## config.mk

```make
export PLATFORM = ihp-sg13g2
export DESIGN_NAME = vec_mac_datapath
export DESIGN_NICKNAME = d
export VERILOG_FILES = /design/src/rtl/vec_pkg.sv /design/src/rtl/vec_mac_lane.sv /design/src/rtl/vec_mac_datapath.sv
export SDC_FILE = /design/constraint.sdc
export NUM_CORES = 1
export LEC_CHECK = 0
export BUFFER_PORTS_ARGS = -buffer_cell sg13g2_buf_2
export CORE_ASPECT_RATIO = 1.5
export CORE_UTILIZATION = 70
export CTS_CLUSTER_SIZE = 4
export DETAILED_ROUTE_END_ITERATION = 7
export GPL_TIMING_DRIVEN = 1
export PLACE_DENSITY = 0.89
export SYNTH_ARGS = -nofsm -noshare
export SYNTH_HDL_FRONTEND = slang
export SYNTH_SLANG_ARGS = --single-unit
```

## constraint.sdc

```tcl
create_clock -name clk -period 12.18 [get_ports clk]
set_input_delay 1.218 -clock clk [delete_from_list [all_inputs] [get_ports clk]]
set_output_delay 1.218 -clock clk [all_outputs]
set_load 0.02 [all_outputs]
```

## src/rtl/vec_pkg.sv

```systemverilog
// vec_pkg: shared lane count, lane index type and saturation bound helper for the vector MAC.
package vec_pkg;
    localparam int NLANES = 4;
    localparam int DW_DEF = 8;
    localparam int AW_DEF = 24;
    typedef logic [1:0] lane_idx_t;
    function automatic logic [63:0] sat_max(input int w);
        return (64'd1 << w) - 64'd1;
    endfunction
endpackage

```

## src/rtl/vec_mac_lane.sv

```systemverilog
// vec_mac_lane: one MAC lane holding A, B, C, S1 and a saturating accumulator.
module vec_mac_lane
    import vec_pkg::*;
#(
    parameter int DW = DW_DEF,
    parameter int AW = AW_DEF
) (
    input  logic          clk,
    input  logic          rst,
    input  logic [DW-1:0] din,
    input  logic [DW-1:0] cin,
    input  logic          en_a,
    input  logic          en_b,
    input  logic          c_we,
    input  logic          en_add1,
    input  logic          en_add2,
    input  logic          acc_clr,
    output logic [AW-1:0] acc,
    output logic          sat_hit
);
    localparam logic [AW-1:0] ACC_MAX = AW'(sat_max(AW));
    logic [DW-1:0] a_q, a_d, b_q, b_d, c_q, c_d;
    logic [AW-1:0] s1_q, s1_d, acc_q, acc_d;
    logic [2*DW:0] mac;
    logic [AW:0]   sum;
    always_comb begin
        a_d     = en_a ? din : a_q;
        b_d     = en_b ? din : b_q;
        c_d     = c_we ? cin : c_q;
        mac     = (2*DW+1)'(a_q) * (2*DW+1)'(b_q) + (2*DW+1)'(c_q);
        s1_d    = en_add1 ? AW'(mac) : s1_q;
        sum     = {1'b0, acc_q} + {1'b0, s1_q};
        sat_hit = en_add2 && !acc_clr && sum[AW];
        acc_d   = acc_clr ? '0 : !en_add2 ? acc_q : sum[AW] ? ACC_MAX : sum[AW-1:0];
    end
    always_ff @(posedge clk or posedge rst) begin
        if (rst) begin
            a_q   <= '0;
            b_q   <= '0;
            c_q   <= '0;
            s1_q  <= '0;
            acc_q <= '0;
        end else begin
            a_q   <= a_d;
            b_q   <= b_d;
            c_q   <= c_d;
            s1_q  <= s1_d;
            acc_q <= acc_d;
        end
    end
    assign acc = acc_q;
endmodule

```

## src/rtl/vec_mac_datapath.sv

```systemverilog
// vec_mac_datapath: four enable-driven MAC lanes with coefficient slot pointer,
// lowest-lane-wins saturated output stage and sticky overflow flag.
module vec_mac_datapath
    import vec_pkg::*;
#(
    parameter int DW = DW_DEF,
    parameter int AW = AW_DEF
) (
    input  logic          clk,
    input  logic          rst,
    input  logic [DW-1:0] din,
    input  logic [DW-1:0] cin,
    input  logic          en_a1,
    input  logic          en_a2,
    input  logic          en_a3,
    input  logic          en_a4,
    input  logic          en_b1,
    input  logic          en_b2,
    input  logic          en_b3,
    input  logic          en_b4,
    input  logic          save_c,
    input  logic          en_add1_1,
    input  logic          en_add1_2,
    input  logic          en_add1_3,
    input  logic          en_add1_4,
    input  logic          en_add2_1,
    input  logic          en_add2_2,
    input  logic          en_add2_3,
    input  logic          en_add2_4,
    input  logic          en_f1,
    input  logic          en_f2,
    input  logic          en_f3,
    input  logic          en_f4,
    input  logic          acc_clr,
    output logic [DW-1:0] f_out,
    output logic          f_valid,
    output logic [1:0]    f_idx,
    output logic          ovf
);
    localparam logic [AW-1:0] DW_MAX = AW'(sat_max(DW));
    logic [NLANES-1:0] en_a, en_b, en_add1, en_add2, en_f, sat_hit;
    logic [AW-1:0]     acc [NLANES];
    lane_idx_t         c_idx_q, c_idx_d, f_idx_q, f_idx_d;
    logic [DW-1:0]     f_out_q, f_out_d;
    logic              f_valid_q, f_valid_d, ovf_q, ovf_d;

    assign en_a    = {en_a4, en_a3, en_a2, en_a1};
    assign en_b    = {en_b4, en_b3, en_b2, en_b1};
    assign en_add1 = {en_add1_4, en_add1_3, en_add1_2, en_add1_1};
    assign en_add2 = {en_add2_4, en_add2_3, en_add2_2, en_add2_1};
    assign en_f    = {en_f4, en_f3, en_f2, en_f1};

    for (genvar k = 0; k < NLANES; k++) begin : g_lane
        vec_mac_lane #(.DW(DW), .AW(AW)) u_lane (
            .clk     (clk),
            .rst     (rst),
            .din     (din),
            .cin     (cin),
            .en_a    (en_a[k]),
            .en_b    (en_b[k]),
            .c_we    (save_c && c_idx_q == lane_idx_t'(k)),
            .en_add1 (en_add1[k]),
            .en_add2 (en_add2[k]),
            .acc_clr (acc_clr),
            .acc     (acc[k]),
            .sat_hit (sat_hit[k])
        );
    end

    // Descending scan so the lowest enabled lane is the one that sticks.
    always_comb begin
        f_out_d   = f_out_q;
        f_idx_d   = f_idx_q;
        f_valid_d = 1'b0;
        for (int k = NLANES - 1; k >= 0; k--) begin
            if (en_f[k]) begin
                f_out_d   = acc[k] > DW_MAX ? '1 : acc[k][DW-1:0];
                f_idx_d   = lane_idx_t'(k);
                f_valid_d = 1'b1;
            end
        end
        c_idx_d = save_c ? c_idx_q + 2'd1 : c_idx_q;
        ovf_d   = acc_clr ? 1'b0 : ovf_q | (|sat_hit);
    end

    always_ff @(posedge clk or posedge rst) begin
        if (rst) begin
            c_idx_q   <= '0;
            f_out_q   <= '0;
            f_idx_q   <= '0;
            f_valid_q <= 1'b0;
            ovf_q     <= 1'b0;
        end else begin
            c_idx_q   <= c_idx_d;
            f_out_q   <= f_out_d;
            f_idx_q   <= f_idx_d;
            f_valid_q <= f_valid_d;
            ovf_q     <= ovf_d;
        end
    end

    assign f_out   = f_out_q;
    assign f_idx   = f_idx_q;
    assign f_valid = f_valid_q;
    assign ovf     = ovf_q;
endmodule

```

==> results of run 1 <==
==> power breakdown <==
| part | total, W | internal [W] | switching, W |
|---|---|---|---|
| clock | 0.00157 | 0.00115 | 0.000414 |
| combinational | 0.00258 | 0.00111 | 0.00148 |
| sequential | 0.00180 | 0.00158 | 0.000223 |
| total | 0.00595 | 0.00384 | 0.00211 |
==> synth_stat cells <==
master,n,area share
sg13g2_a21oi_2,4,0.0012
sg13g2_a21oi_1,237,0.045
sg13g2_nand2_2,4,0.00091
sg13g2_nor4_1,24,0.0054
sg13g2_a221oi_1,81,0.024
sg13g2_xor2_1,140,0.042
sg13g2_and4_1,13,0.0039
sg13g2_nor2b_1,66,0.012
sg13g2_nor2_1,269,0.041
sg13g2_nor4_2,2,0.00091
sg13g2_nand2_1,521,0.079
sg13g2_xnor2_1,358,0.11
sg13g2_and2_1,119,0.022
sg13g2_buf_4,42,0.013
sg13g2_dfrbpq_1,270,0.28
sg13g2_nand2b_1,79,0.015
sg13g2_nand4_1,44,0.010
sg13g2_or3_1,20,0.0053
sg13g2_nor3_1,77,0.015
sg13g2_or2_1,74,0.014
sg13g2_nand3b_1,16,0.0042
sg13g2_buf_8,8,0.0039
sg13g2_a22oi_1,84,0.019
sg13g2_buf_16,1,0.00094
sg13g2_buf_2,98,0.018
sg13g2_a21o_1,79,0.021
sg13g2_mux2_1,105,0.040
sg13g2_nand3_1,60,0.011
sg13g2_o21ai_1,397,0.075
sg13g2_inv_1,151,0.017
sg13g2_nand2b_2,1,0.00030
sg13g2_and3_1,36,0.0095
sg13g2_buf_1,308,0.046
sg13g2_or4_1,3,0.00091
==> worst reg2reg max path: stages, from the launching register on <==
cell	delay (ns)
sg13g2_dfrbpq_1	0.21
sg13g2_buf_1	0.19
sg13g2_buf_1	0.21
sg13g2_nand2_1	0.12
sg13g2_xnor2_1	0.12
sg13g2_xnor2_1	0.21
sg13g2_xnor2_1	0.15
sg13g2_xnor2_1	0.24
sg13g2_a21o_1	0.17
sg13g2_a22oi_1	0.11
sg13g2_nor4_2	0.28
sg13g2_a21o_1	0.21
sg13g2_a21oi_2	0.09
sg13g2_a221oi_1	0.30
sg13g2_nand2_1	0.14
sg13g2_a221oi_1	0.38
sg13g2_o21ai_1	0.13
sg13g2_a21oi_1	0.11
sg13g2_xnor2_1	0.12
sg13g2_mux2_1	0.11
==> per-layer routing <==
metal / track usage / vias up / wire length [um]
Metal5: 0 / - / 184
Metal1: - / 12600 / -
Metal2: 0.399 / 12400 / 51100
Metal4: 0.0176 / 30 / 11800
Metal3: 0.184 / 1914 / 36600
==> cells by family after synthesis <==
logic type / Yosys count / share of synthesized area
and+or+nand+nor: 1428 / 0.250
DFF: 270 / 0.275
xor gates and xnor gates: 498 / 0.150
AOI/OAI and AO/OA: 882 / 0.185
muxes: 105 / 0.0396
buffers and inverters: 608 / 0.0996
==> registers in the layout, summed over array words and instances (netlist names) <==
signal / flops
f_out: 8
g_lane.u_lane.s1_q: 64
c_idx_q: 2
f_idx: 2
f_valid: 1
ovf: 1
g_lane.u_lane.c_q: 32
g_lane.u_lane.a_q: 32
g_lane.u_lane.acc: 96
g_lane.u_lane.b_q: 32
==> per-stage QoR <==
step | instances | hold WS (ns) | power (W) | instance area, sq um | setup WS (ns)
finish | 3706 | 0.300 | 0.00595 | 50600 | 8.45
floorplan | 3791 | 0.270 | 0.00392 | 48100 | 6.20
global placement | 3608 | 0.283 | 0.00410 | 46200 | 8.91
global route | 3706 | 0.321 | 0.00626 | 50600 | 8.29
CTS | 3706 | 0.299 | 0.00590 | 50600 | 8.57
detailed placement | 3608 | 0.290 | 0.00425 | 46200 | 8.73
==> final cells by class <==
cell class / instances / area (sq um) / share of cell area
timing repair buffer: 274 / 2080 / 0.0411
clock inverter: 1 / 7.26 / 0.000143
inverter: 151 / 822 / 0.0162
sequential: 270 / 13200 / 0.261
multi-input combinational: 2913 / 30100 / 0.594
clock buffer: 97 / 4400 / 0.0869
==> worst paths after layout <==
kind,cells after the start,to
worst max-delay path,19,g_lane[3].u_lane.s1_q[14]$_DFFE_PP0P_
worst min-delay path,1,g_lane[1].u_lane.acc[17]$_DFFE_PP0P_
worst max register to register,19,g_lane[3].u_lane.s1_q[14]$_DFFE_PP0P_
worst min register to register,1,g_lane[1].u_lane.acc[17]$_DFFE_PP0P_
max in group asynchronous,9,g_lane[3].u_lane.s1_q[11]$_DFFE_PP0P_
min in group asynchronous,2,g_lane[1].u_lane.acc[11]$_DFFE_PP0P_
==> tab_implementation.tex, run 1 <==
\begin{tabular}{lr}
\hline
Metric & Value \\
\hline
\multicolumn{2}{l}{\textbf{Final layout}} \\
\quad Fraction of final layout cells sized beyond drive strength 1 & 0.0432 \\
\quad Most common cell after layout, fill and taps aside & sg13g2\_nand2\_1 \\
\quad Count of fill cells added during filler insertion & 2863 \\
\quad Area added between synthesis and finish & 5.24\% \\
\quad Post-layout utilization of the core & 0.746 \\
\quad Commonest cells after routing, fill and taps aside & sg13g2\_nand2\_1 (521), sg13g2\_o21ai\_1 (397), sg13g2\_xnor2\_1 (358) \\
\quad Number of antenna repair diodes & 0 \\
\quad Nets & 3735 \\
\multicolumn{2}{l}{\textbf{Critical path}} \\
\quad Critical path's largest stage delay & 0.38 ns \\
\quad Critical Path Fanout Max & 8 \\
\quad Critical path's slowest cell & sg13g2\_a221oi\_1 \\
\quad Worst reg-to-reg setup slack & 8.45 ns \\
\quad Cell Chain, Critical Path & buf\_1 -> buf\_1 -> nand2\_1 -> xnor2\_1 -> xnor2\_1 -> xnor2\_1 -> xnor2\_1 -> a21o\_1 -> a22oi\_1 -> nor4\_2 -> a21o\_1 -> a21oi\_2 -> a221oi\_1 -> nand2\_1 -> a221oi\_1 -> o21ai\_1 -> a21oi\_1 -> xnor2\_1 -> mux2\_1 \\
\quad Crit path kind & flip-flop to flip-flop \\
\quad WP buf/inv & 2 \\
\quad Origin of the worst setup path & g\_lane[3].u\_lane.a\_q[1]\$\_DFFE\_PP0P\_ \\
\quad Launch instance of the worst register-to-register path & g\_lane[3].u\_lane.a\_q[1]\$\_DFFE\_PP0P\_ \\
\quad Critical path launch point type & flip-flop \\
\quad Dominant delay contributor by cell family on the critical path & compound AO/OA/AOI/OAI gates \\
\quad Critical path endpoint category & flip-flop \\
\quad Critical Path AT & 3.94 ns \\
\quad Most frequent cell on the critical path & sg13g2\_xnor2\_1 \\
\quad Data required time of the worst path & 12.38 ns \\
\multicolumn{2}{l}{\textbf{Route}} \\
\quad Routed WL & 99600 um \\
\quad Remaining antenna violation count after routing & 0 \\
\quad Mean routed wirelength per cell & 26.9 um \\
\quad Via-to-Cell Ratio & between 7 and 8 \\
\quad Count of TritonRoute iterations in the first routing pass & 5 \\
\quad DRC marker count from the first detailed-route iteration & 2393 \\
\quad Number of vias after detailed routing & about 27000 \\
\quad Drt drc & 0 \\
\multicolumn{2}{l}{\textbf{Yosys}} \\
\quad Post-synthesis net count & 3831 \\
\quad Count of state elements after synthesis & 270 \\
\quad Fraction of the yosys area taken by sequential cells & 0.275 \\
\quad Total of warnings raised by yosys & 1 \\
\quad Average cell area after synthesis & 12.7 sq um \\
\quad Number of instances in the synthesized netlist & 3791 \\
\quad Count of different cell masters after synthesis & 34 \\
\quad Post-synthesis instance area & 48100 sq um \\
\multicolumn{2}{l}{\textbf{Power and ir drop}} \\
\quad Cell leakage power & 1470 nW \\
\quad Power density relative to cell area & 118 nW/um\^{}2 \\
\quad Maximum vdd drop & 3.07 mV \\
\multicolumn{2}{l}{\textbf{Clock tree}} \\
\quad Clock slew at the register clock pins of the worst setup and hold paths & 0.02 ns \\
\quad Count of cells resized by post-cts repair & 0 \\
\quad Clock Path Buffers & 3 \\
\quad CTS Hold Bufs & 0 \\
\quad Number of H-tree branching levels & 4 \\
\quad Number of buffers inserted to repair setup after CTS & 0 \\
\quad Worst-skew pair later-pin latency & 0.33 ns \\
\quad Number of buffers created by CTS & 85 \\
\quad Cell at the root of the clock tree & sg13g2\_buf\_16 \\
\quad Clock Sink Count & 270 \\
\quad Clock tree from TritonCTS & done \\
\multicolumn{2}{l}{\textbf{Timing}} \\
\quad Post-route clock skew & 0.0123 ns \\
\quad Unrepaired setup endpoints after global routing & false \\
\quad Max-slew headroom & 0.705 \\
\quad Total count of max-transition violations in the final report & 0 \\
\quad Period minus WS final & 3.73 ns \\
\quad Max Freq & between 200 and 300 MHz \\
\quad Number of failing hold endpoints at the final stage & 0 \\
\quad Setup Viol. Count Final & 0 \\
\quad Final worst path period share & 0.307 \\
\quad Pins over their fanout limit & 1 \\
\quad Setup\_tns & 0 ns \\
\quad Actual slew at the worst max-slew pin & 0.740 ns \\
\multicolumn{2}{l}{\textbf{Die}} \\
\quad Starting density of the core & 0.709 \\
\quad Placement Rows & 84 \\
\quad Core area & 67800 sq um \\
\quad Ports & between 50 and 60 \\
\quad Total Die Area & 88600 sq um \\
\quad Chip Width & around 250 um \\
\quad Tap cells & 0 \\
\quad Die boundary height & 356 um \\
\multicolumn{2}{l}{\textbf{Placement}} \\
\quad Post-detail-place hpwl & 71500 um \\
\quad Placer congestion estimate & 0.502 \\
\quad Input/output buffers & between 50 and 60 \\
\multicolumn{2}{l}{\textbf{Flow run}} \\
\quad Max cap viols & 0 \\
\multicolumn{2}{l}{\textbf{Outcome}} \\
\quad Status & complete, but fails checks \\
\quad Failing checks & max-fanout violations \\
\multicolumn{2}{l}{\textbf{Global routing}} \\
\quad Wire length of the first global-routing pass & 157000 um \\
\quad Total congestion overflow after global routing & 0 \\
\quad Number of global-route vias before repair & 24000 \\
\quad Overall track demand over capacity in global routing & 0.144 \\
\quad Number of antenna violations at the first check in global routing & 0 \\
\quad Maximum number of pins on one net before global-route repair & 17 \\
\multicolumn{2}{l}{\textbf{Min path}} \\
\quad Worst Hold Class & flip-flop to flip-flop \\
\quad Worst min-delay path startpoint & g\_lane[1].u\_lane.acc[17]\$\_DFFE\_PP0P\_ \\
\hline
\end{tabular}
Note: power is estimated with default switching activity, not from simulation.
==> run 2, diff against run 1 <==
CORE_UTILIZATION = 59   (was 70)
PLACE_DENSITY = 0.8   (was 0.89)
clock period = 3.25 ns   (was 12.18 ns; I/O delays follow)
==> run 2 against run 1 <==
Die area is 16% higher. Wire length decreased by 12%. Final cell count increased by 1.8%. Sequential share of layout area fell by 0.29 points. Via count decreased by 9.3%. Critical path type unchanged. Global-route usage decreased by 3.4 points. The flow still finishes with violations (max-fanout violations). Clock power increased to 3.7 times the previous value. Count of clock-buffer cells in the layout stayed put. Clock skew grew 0.014 ns. Non-clock buffer count is 66 higher. Highest routed layer unchanged.
==> tab_implementation.tex, run 2 (synthesis gave the netlist of run 1 again) <==
\begin{tabular}{lr}
\hline
Metric & Value \\
\hline
\multicolumn{2}{l}{\textbf{Critical path}} \\
\quad Critical path endpoint category & flip-flop \\
\quad Critical Path Fanout Max & 7 \\
\quad WP buf/inv & 2 \\
\quad Dominant delay contributor by cell family on the critical path & XOR/XNOR gates \\
\quad Critical path launch point type & flip-flop \\
\quad Critical path's slowest cell & sg13g2\_dfrbpq\_1 \\
\quad Critical Path AT & roughly 3.2 ns \\
\quad Launch instance of the worst register-to-register path & g\_lane[1].u\_lane.a\_q[2]\$\_DFFE\_PP0P\_ \\
\quad Data required time of the worst path & 3.45 ns \\
\quad Origin of the worst setup path & g\_lane[1].u\_lane.a\_q[2]\$\_DFFE\_PP0P\_ \\
\quad Crit path kind & flip-flop to flip-flop \\
\quad Critical path's largest stage delay & 0.26 ns \\
\quad Cell Chain, Critical Path & buf\_1 -> buf\_2 -> nand2\_1 -> xor2\_1 -> xnor2\_1 -> a21oi\_1 -> nor4\_1 -> xor2\_1 -> xor2\_1 -> xnor2\_1 -> o21ai\_1 -> o21ai\_1 -> a22oi\_1 -> or2\_1 -> a221oi\_1 -> o21ai\_1 -> a22oi\_1 -> xnor2\_1 -> mux2\_1 \\
\multicolumn{2}{l}{\textbf{Final layout}} \\
\quad Commonest cells after routing, fill and taps aside & sg13g2\_nand2\_1 (521), sg13g2\_o21ai\_1 (397), sg13g2\_xnor2\_1 (358) \\
\quad Post-layout utilization of the core & 0.632 \\
\quad Design Area, Final & 51200 sq um \\
\quad Number of flip-flops under the largest register name & 96 \\
\quad Fraction of final layout cells sized beyond drive strength 1 & 0.0496 \\
\quad Area added between synthesis and finish & 6.42\% \\
\quad Number of antenna repair diodes & 0 \\
\quad Most common cell after layout, fill and taps aside & sg13g2\_nand2\_1 \\
\quad Nets & 3801 \\
\multicolumn{2}{l}{\textbf{Timing}} \\
\quad Max Freq & 328 MHz \\
\quad Final worst path period share & 0.938 \\
\quad Pins over their fanout limit & 1 \\
\quad Number of failing hold endpoints at the final stage & 0 \\
\quad Post-route clock skew & 0.0263 ns \\
\quad Unrepaired setup endpoints after global routing & true \\
\quad Total count of max-transition violations in the final report & 0 \\
\quad Actual slew at the worst max-slew pin & between 0.7 and 0.8 ns \\
\quad Period minus WS final & 3.05 ns \\
\quad Setup Viol. Count Final & 0 \\
\quad Max-slew headroom & 0.710 \\
\multicolumn{2}{l}{\textbf{Placement}} \\
\quad Placer congestion estimate & 0.478 \\
\quad Placed instance area & 46500 sq um \\
\quad Post-detail-place hpwl & 66800 um \\
\quad Input/output buffers & 51 \\
\multicolumn{2}{l}{\textbf{Route}} \\
\quad Routed WL & 88000 um \\
\quad Count of TritonRoute iterations in the first routing pass & 5 \\
\quad Mean routed wirelength per cell & 23.3 um \\
\quad Via-to-Cell Ratio & 6.47 \\
\quad Remaining antenna violation count after routing & 0 \\
\quad Drt drc & 0 \\
\quad DRC marker count from the first detailed-route iteration & between 1500 and 2000 \\
\quad Number of vias after detailed routing & 24400 \\
\multicolumn{2}{l}{\textbf{Global routing}} \\
\quad Overall track demand over capacity in global routing & 0.110 \\
\quad Maximum number of pins on one net before global-route repair & 17 \\
\quad Total congestion overflow after global routing & 0 \\
\quad Wire length of the first global-routing pass & 140000 um \\
\quad Number of antenna violations at the first check in global routing & 0 \\
\quad Number of global-route vias before repair & 22500 \\
\multicolumn{2}{l}{\textbf{Clock tree}} \\
\quad Clock tree from TritonCTS & done \\
\quad CTS Hold Bufs & 0 \\
\quad Number of H-tree branching levels & 4 \\
\quad Clock Sink Count & 270 \\
\quad Worst-skew pair later-pin latency & approximately 0.33 ns \\
\quad Clock Path Buffers & 3 \\
\quad Cell at the root of the clock tree & sg13g2\_buf\_16 \\
\quad Clock slew at the register clock pins of the worst setup and hold paths & 0.02 ns \\
\quad Number of buffers created by CTS & 85 \\
\multicolumn{2}{l}{\textbf{Die}} \\
\quad Tap cells & 0 \\
\quad Placement Rows & a little over 90 \\
\quad Chip Width & 268 um \\
\quad Ports & 52 \\
\quad Starting density of the core & 0.594 \\
\quad Core area & 81000 sq um \\
\quad Die boundary height & 385 um \\
\quad Total Die Area & 103000 sq um \\
\multicolumn{2}{l}{\textbf{Flow run}} \\
\quad Max cap viols & 0 \\
\multicolumn{2}{l}{\textbf{Outcome}} \\
\quad Status & complete, but fails checks \\
\quad Failing checks & max-fanout violations \\
\multicolumn{2}{l}{\textbf{Power and ir drop}} \\
\quad Total power of the final layout & around 0.022 W \\
\quad Power density relative to cell area & 429 nW/um\^{}2 \\
\quad Maximum vdd drop & 29.7 mV \\
\quad Cell leakage power & 2180 nW \\
\multicolumn{2}{l}{\textbf{Min path}} \\
\quad Worst min-delay path startpoint & en\_f2 \\
\quad Worst Hold Class & input port to flip-flop \\
\hline
\end{tabular}
==> run 2: per-layer routing <==
layer | part of all wire | routed length, um | global-route usage
Metal5 | 0.00044 | 39 | 0
Metal4 | 0.066 | 5800 | 0.00536
Metal3 | 0.39 | 34400 | 0.154
Metal2 | 0.54 | 47700 | 0.295
==> run 2: final cells by class <==
| class | instances | area [sq um] |
|---|---|---|
| Multi-Input combinational cell | 2913 | 30100 |
| Clock buffer | 97 | 4400 |
| Timing Repair Buffer | 340 | 2630 |
| Sequential cell | 270 | 13200 |
| Inverter | 151 | 824 |
| Clock inverter | 1 | 7.26 |
| Fill cell | 4214 | 29800 |
==> run 2: report_power, final <==
| part | total, W | switching (W) | internal [W] |
|---|---|---|---|
| Sequential | 0.00672 | 0.000801 | 0.00592 |
| Clock | 0.00580 | 0.00149 | 0.00431 |
| Combinational | 0.00942 | 0.00514 | 0.00428 |
==> run 2: repair_timing <==
item	CTS	global route
setup endpoints to repair	0	48
resized for setup	0	4
setup buffers	0	35
hold endpoints to repair	0	0
==> run 2: final timing paths <==
kind | to | slack [ns] | cells after the start
max in group asynchronous | g_lane[0].u_lane.acc[16]$_DFFE_PP0P_ | 2.06 | 6
setup reg to reg | g_lane[1].u_lane.s1_q[14]$_DFFE_PP0P_ | 0.20 | 19
hold reg to reg | f_idx[0]$_DFFE_PP0P_ | 0.29 | 2
min in group asynchronous | g_lane[1].u_lane.acc[7]$_DFFE_PP0P_ | 0.44 | 3
hold / removal | f_idx[1]$_DFFE_PP0P_ | 0.15 | 2
setup / recovery | g_lane[1].u_lane.s1_q[14]$_DFFE_PP0P_ | 0.20 | 19
==> run 2: stage by stage <==
stage,hold slack (ns),setup TNS [ns],setup slack [ns],cells
floorplan,0.270,0,0.412,3791
global placement,0.278,0,0.130,3639
detailed placement,0.286,0,0.0473,3639
CTS,0.107,0,0.0248,3737
global route,0.0394,-0.230,-0.0785,3772
finish,0.150,0,0.200,3772
==> run 3, diff against run 2 <==
CAP_MARGIN = 40   (was default)
SYNTH_HIERARCHICAL = 1   (was default)
==> run 3 against run 2 <==
The flow still finishes with violations (max-fanout violations). Sequential share of layout area grew 0.11 points. Die area grew 0.21%. Maximum frequency grew 3.4%. Combinational power grew 2%. First-iteration DRC count grew 5.7%. Wire length shrank 1.9%. Final cell count shrank 2.2%. Critical path depth shrank 4. Highest routed layer unchanged.
==> tab_implementation.tex, run 3 <==
\begin{tabular}{lr}
\hline
Metric & Value \\
\hline
\multicolumn{2}{l}{\textbf{Outcome}} \\
\quad Status & complete, but fails checks \\
\quad Failing checks & max-fanout violations \\
\multicolumn{2}{l}{\textbf{Die}} \\
\quad Starting density of the core & 0.595 \\
\quad Total Die Area & 103000 sq um \\
\quad Ports & 52 \\
\quad Tap cells & 0 \\
\quad Placement Rows & 92 \\
\quad Die boundary height & 385 um \\
\quad Core area & 81000 sq um \\
\quad Chip Width & 268 um \\
\multicolumn{2}{l}{\textbf{Yosys}} \\
\quad Area share of the leading cell type in the synthesized netlist & 0.274 \\
\quad Post-synthesis cell type with the largest combined area & sg13g2\_dfrbpq\_1 \\
\quad Average cell area after synthesis & 13.5 sq um \\
\quad Post-synthesis net count & 3597 \\
\quad Count of state elements after synthesis & 270 \\
\quad Share of cell area taken by muxes after synthesis & 0.0392 \\
\quad Cells taking the most area after synthesis & sg13g2\_dfrbpq\_1 (27\%), sg13g2\_xnor2\_1 (11\%), sg13g2\_nand2\_1 (7.8\%) \\
\quad Complex-gate fraction of the synthesized area & 0.168 \\
\quad Count of different cell masters after synthesis & 38 \\
\quad Synthesized-area fraction occupied by and/or/nand/nor cells & 0.258 \\
\quad Number of instances in the synthesized netlist & 3557 \\
\quad Post-synth top flop & sg13g2\_dfrbpq\_1 \\
\quad List of most frequent post-synthesis cells & sg13g2\_nand2\_1 (517), sg13g2\_o21ai\_1 (412), sg13g2\_xnor2\_1 (353), sg13g2\_dfrbpq\_1 (270), sg13g2\_nor2\_1 (261) \\
\quad Most common cell in the synthesized netlist & sg13g2\_nand2\_1 \\
\quad Dominant combinational cell family by area after synthesis & simple AND/OR/NAND/NOR gates \\
\quad Fraction of synthesized cell area in xor and xnor cells & 0.167 \\
\quad Post-synthesis instance area & 48200 sq um \\
\quad Fraction of the yosys area taken by sequential cells & 0.274 \\
\quad Total of warnings raised by yosys & 7 \\
\multicolumn{2}{l}{\textbf{Power and ir drop}} \\
\quad Cell leakage power & 2200 nW \\
\quad Maximum vdd drop & 33.5 mV \\
\quad Net load switching power & 0.00750 W \\
\quad Power share of the clock group & 0.262 \\
\quad Flop pwr share & 0.307 \\
\quad Power density relative to cell area & 436 nW/um\^{}2 \\
\quad Net Sw Frac & 0.338 \\
\quad Proportion of power drawn by combinational gates & 0.431 \\
\quad Pint & 0.0147 W \\
\multicolumn{2}{l}{\textbf{Placement}} \\
\quad Input/output buffers & 51 \\
\quad Placed instance area & 46500 sq um \\
\quad Placer congestion estimate & 0.507 \\
\quad Post-detail-place hpwl & 65800 um \\
\multicolumn{2}{l}{\textbf{Final layout}} \\
\quad Fraction of final layout cells sized beyond drive strength 1 & 0.0577 \\
\quad Area added between synthesis and finish & 5.73\% \\
\quad Nets & $\sim$3700 \\
\quad Commonest cells after routing, fill and taps aside & sg13g2\_nand2\_1 (517), sg13g2\_o21ai\_1 (412), sg13g2\_xnor2\_1 (353) \\
\quad Design Area, Final & just over 50000 sq um \\
\quad Number of flip-flops under the largest register name & 96 \\
\quad Number of antenna repair diodes & 0 \\
\quad Most common cell after layout, fill and taps aside & sg13g2\_nand2\_1 \\
\quad Count of fill cells added during filler insertion & about 4200 \\
\multicolumn{2}{l}{\textbf{Critical path}} \\
\quad Logic depth of the worst path, buffers included & 15 \\
\quad WP buf/inv & 1 \\
\quad Cell Chain, Critical Path & buf\_1 -> a21o\_1 -> a21oi\_1 -> a221oi\_1 -> xor2\_1 -> nand2b\_1 -> o21ai\_1 -> a221oi\_1 -> nor2\_1 -> a21o\_2 -> a221oi\_1 -> a221oi\_1 -> o21ai\_1 -> or4\_1 -> nand4\_1 \\
\quad End of the worst register-to-register path & g\_lane[2].u\_lane/s1\_q[13]\$\_DFFE\_PP0P\_ \\
\quad Last element of the critical path & g\_lane[2].u\_lane/s1\_q[13]\$\_DFFE\_PP0P\_ \\
\quad Critical path launch point type & flip-flop \\
\quad Critical path's largest stage delay & 0.43 ns \\
\quad Launch instance of the worst register-to-register path & g\_lane[2].u\_lane/a\_q[1]\$\_DFFE\_PP0P\_ \\
\quad Data required time of the worst path & 3.44 ns \\
\quad Origin of the worst setup path & g\_lane[2].u\_lane/a\_q[1]\$\_DFFE\_PP0P\_ \\
\quad Critical path's slowest cell & sg13g2\_a221oi\_1 \\
\quad Worst reg-to-reg setup slack & roughly 0.30 ns \\
\quad Critical path endpoint category & flip-flop \\
\quad Crit path kind & flip-flop to flip-flop \\
\quad Path depth of the worst reg2reg path & 15 \\
\quad Critical Path AT & approximately 3.1 ns \\
\quad Critical Path Fanout Max & 7 \\
\quad Dominant delay contributor by cell family on the critical path & compound AO/OA/AOI/OAI gates \\
\quad Most frequent cell on the critical path & sg13g2\_a221oi\_1 \\
\multicolumn{2}{l}{\textbf{Route}} \\
\quad Count of TritonRoute iterations in the first routing pass & 5 \\
\quad Routed WL & 86300 um \\
\quad Mean routed wirelength per cell & 23.4 um \\
\quad Drt drc & 0 \\
\quad Number of vias after detailed routing & 24200 \\
\quad Via-to-Cell Ratio & 6.55 \\
\quad DRC marker count from the first detailed-route iteration & between 1500 and 2000 \\
\quad Remaining antenna violation count after routing & 0 \\
\multicolumn{2}{l}{\textbf{Timing}} \\
\quad Unrepaired setup endpoints after global routing & false \\
\quad Period minus WS final & 2.95 ns \\
\quad Pins over their fanout limit & 1 \\
\quad Actual slew at the worst max-slew pin & about 0.47 ns \\
\quad Max Freq & roughly 340 MHz \\
\quad Final worst path period share & 0.908 \\
\quad Number of failing hold endpoints at the final stage & 0 \\
\quad Setup Viol. Count Final & 0 \\
\quad Setup\_tns & 0 ns \\
\quad Max-slew headroom & 0.811 \\
\quad Total count of max-transition violations in the final report & 0 \\
\quad Post-route clock skew & 0.00794 ns \\
\multicolumn{2}{l}{\textbf{Clock tree}} \\
\quad Number of H-tree branching levels & 4 \\
\quad Count of cells resized by post-cts repair & 0 \\
\quad Number of buffers inserted to repair setup after CTS & 0 \\
\quad Worst-skew pair later-pin latency & 0.32 ns \\
\quad Cell at the root of the clock tree & sg13g2\_buf\_16 \\
\quad Clock tree from TritonCTS & done \\
\quad Clock Sink Count & 270 \\
\quad Clock Path Buffers & 3 \\
\quad Clock slew at the register clock pins of the worst setup and hold paths & about 0.020 ns \\
\quad CTS Hold Bufs & 0 \\
\quad Number of buffers created by CTS & 85 \\
\multicolumn{2}{l}{\textbf{Global routing}} \\
\quad Number of global-route vias before repair & about 22000 \\
\quad Overall track demand over capacity in global routing & 0.108 \\
\quad Maximum number of pins on one net before global-route repair & 17 \\
\quad Number of antenna violations at the first check in global routing & 1 \\
\quad Total congestion overflow after global routing & 0 \\
\quad Wire length of the first global-routing pass & 138000 um \\
\multicolumn{2}{l}{\textbf{Min path}} \\
\quad Worst Hold Class & input port to flip-flop \\
\quad Worst min-delay path startpoint & save\_c \\
\multicolumn{2}{l}{\textbf{Flow run}} \\
\quad Max cap viols & 0 \\
\hline
\end{tabular}
## run 3: worst min path at each step
stage | end | slack [ns] | cells after the start
2_1_floorplan | c_idx_q[0]$_DFFE_PP0P_ | 0.28 | 1
3_3_place_gp | c_idx_q[0]$_DFFE_PP0P_ | 0.29 | 1
3_5_place_dp | c_idx_q[0]$_DFFE_PP0P_ | 0.30 | 1
4_1_cts | c_idx_q[0]$_DFFE_PP0P_ | 0.12 | 2
5_1_grt | g_lane[0].u_lane/b_q[7]$_DFFE_PP0P_ | 0.12 | 2
6_report | c_idx_q[0]$_DFFE_PP0P_ | 0.17 | 2
## run 3: routing by layer
layer	vias to the layer above	GRT usage	wire length, um
Metal5	-	0.000565	196
Metal4	19	0.00278	5020
Metal3	838	0.145	32200
Metal2	10700	0.300	48900
Metal1	12600	-	-
## run 3: layout make-up
class                           instances  area, sq um  share of cell area
Multi-Input combinational cell       2914        30500               0.598
Clock buffer                           97         4400              0.0863
Timing Repair Buffer                  297         2260              0.0443
Clock inverter                          1         7.26            0.000142
Inverter                              110          601              0.0118
Sequential cell                       270        13200               0.260
## run 3: power groups by stage
| stage | combinational, W | sequential (W) | clock [W] |
|---|---|---|---|
| after floorplan | 0.00850 | 0.00652 | 0 |
| after global routing | 0.0106 | 0.00694 | 0.00601 |
| after CTS | 0.00950 | 0.00682 | 0.00585 |
| after global placement | 0.00915 | 0.00681 | 0 |
| after detailed placement | 0.00937 | 0.00684 | 0 |
| final | 0.00957 | 0.00682 | 0.00582 |
## run 3: through the flow
stage	power, W	worst slack [ns]	util	hold slack [ns]	instances
after floorplan	0.0150	0.934	-	0.277	3557
after detailed placement	0.0162	0.377	0.575	0.300	3591
after CTS	0.0222	0.361	0.629	0.117	3689
final	0.0222	0.299	0.629	0.168	3689
after global routing	0.0235	0.0699	0.629	0.122	3689
after global placement	0.0160	0.455	0.575	0.291	3591
## run 3: cell families after synthesis
logic type,count (synthesis)
AO/OA/AOI/OAI,806
XOR/XNOR,554
buffers and inverters,373
flip-flops,270
multiplexers,104
AND/OR/NAND/NOR,1450
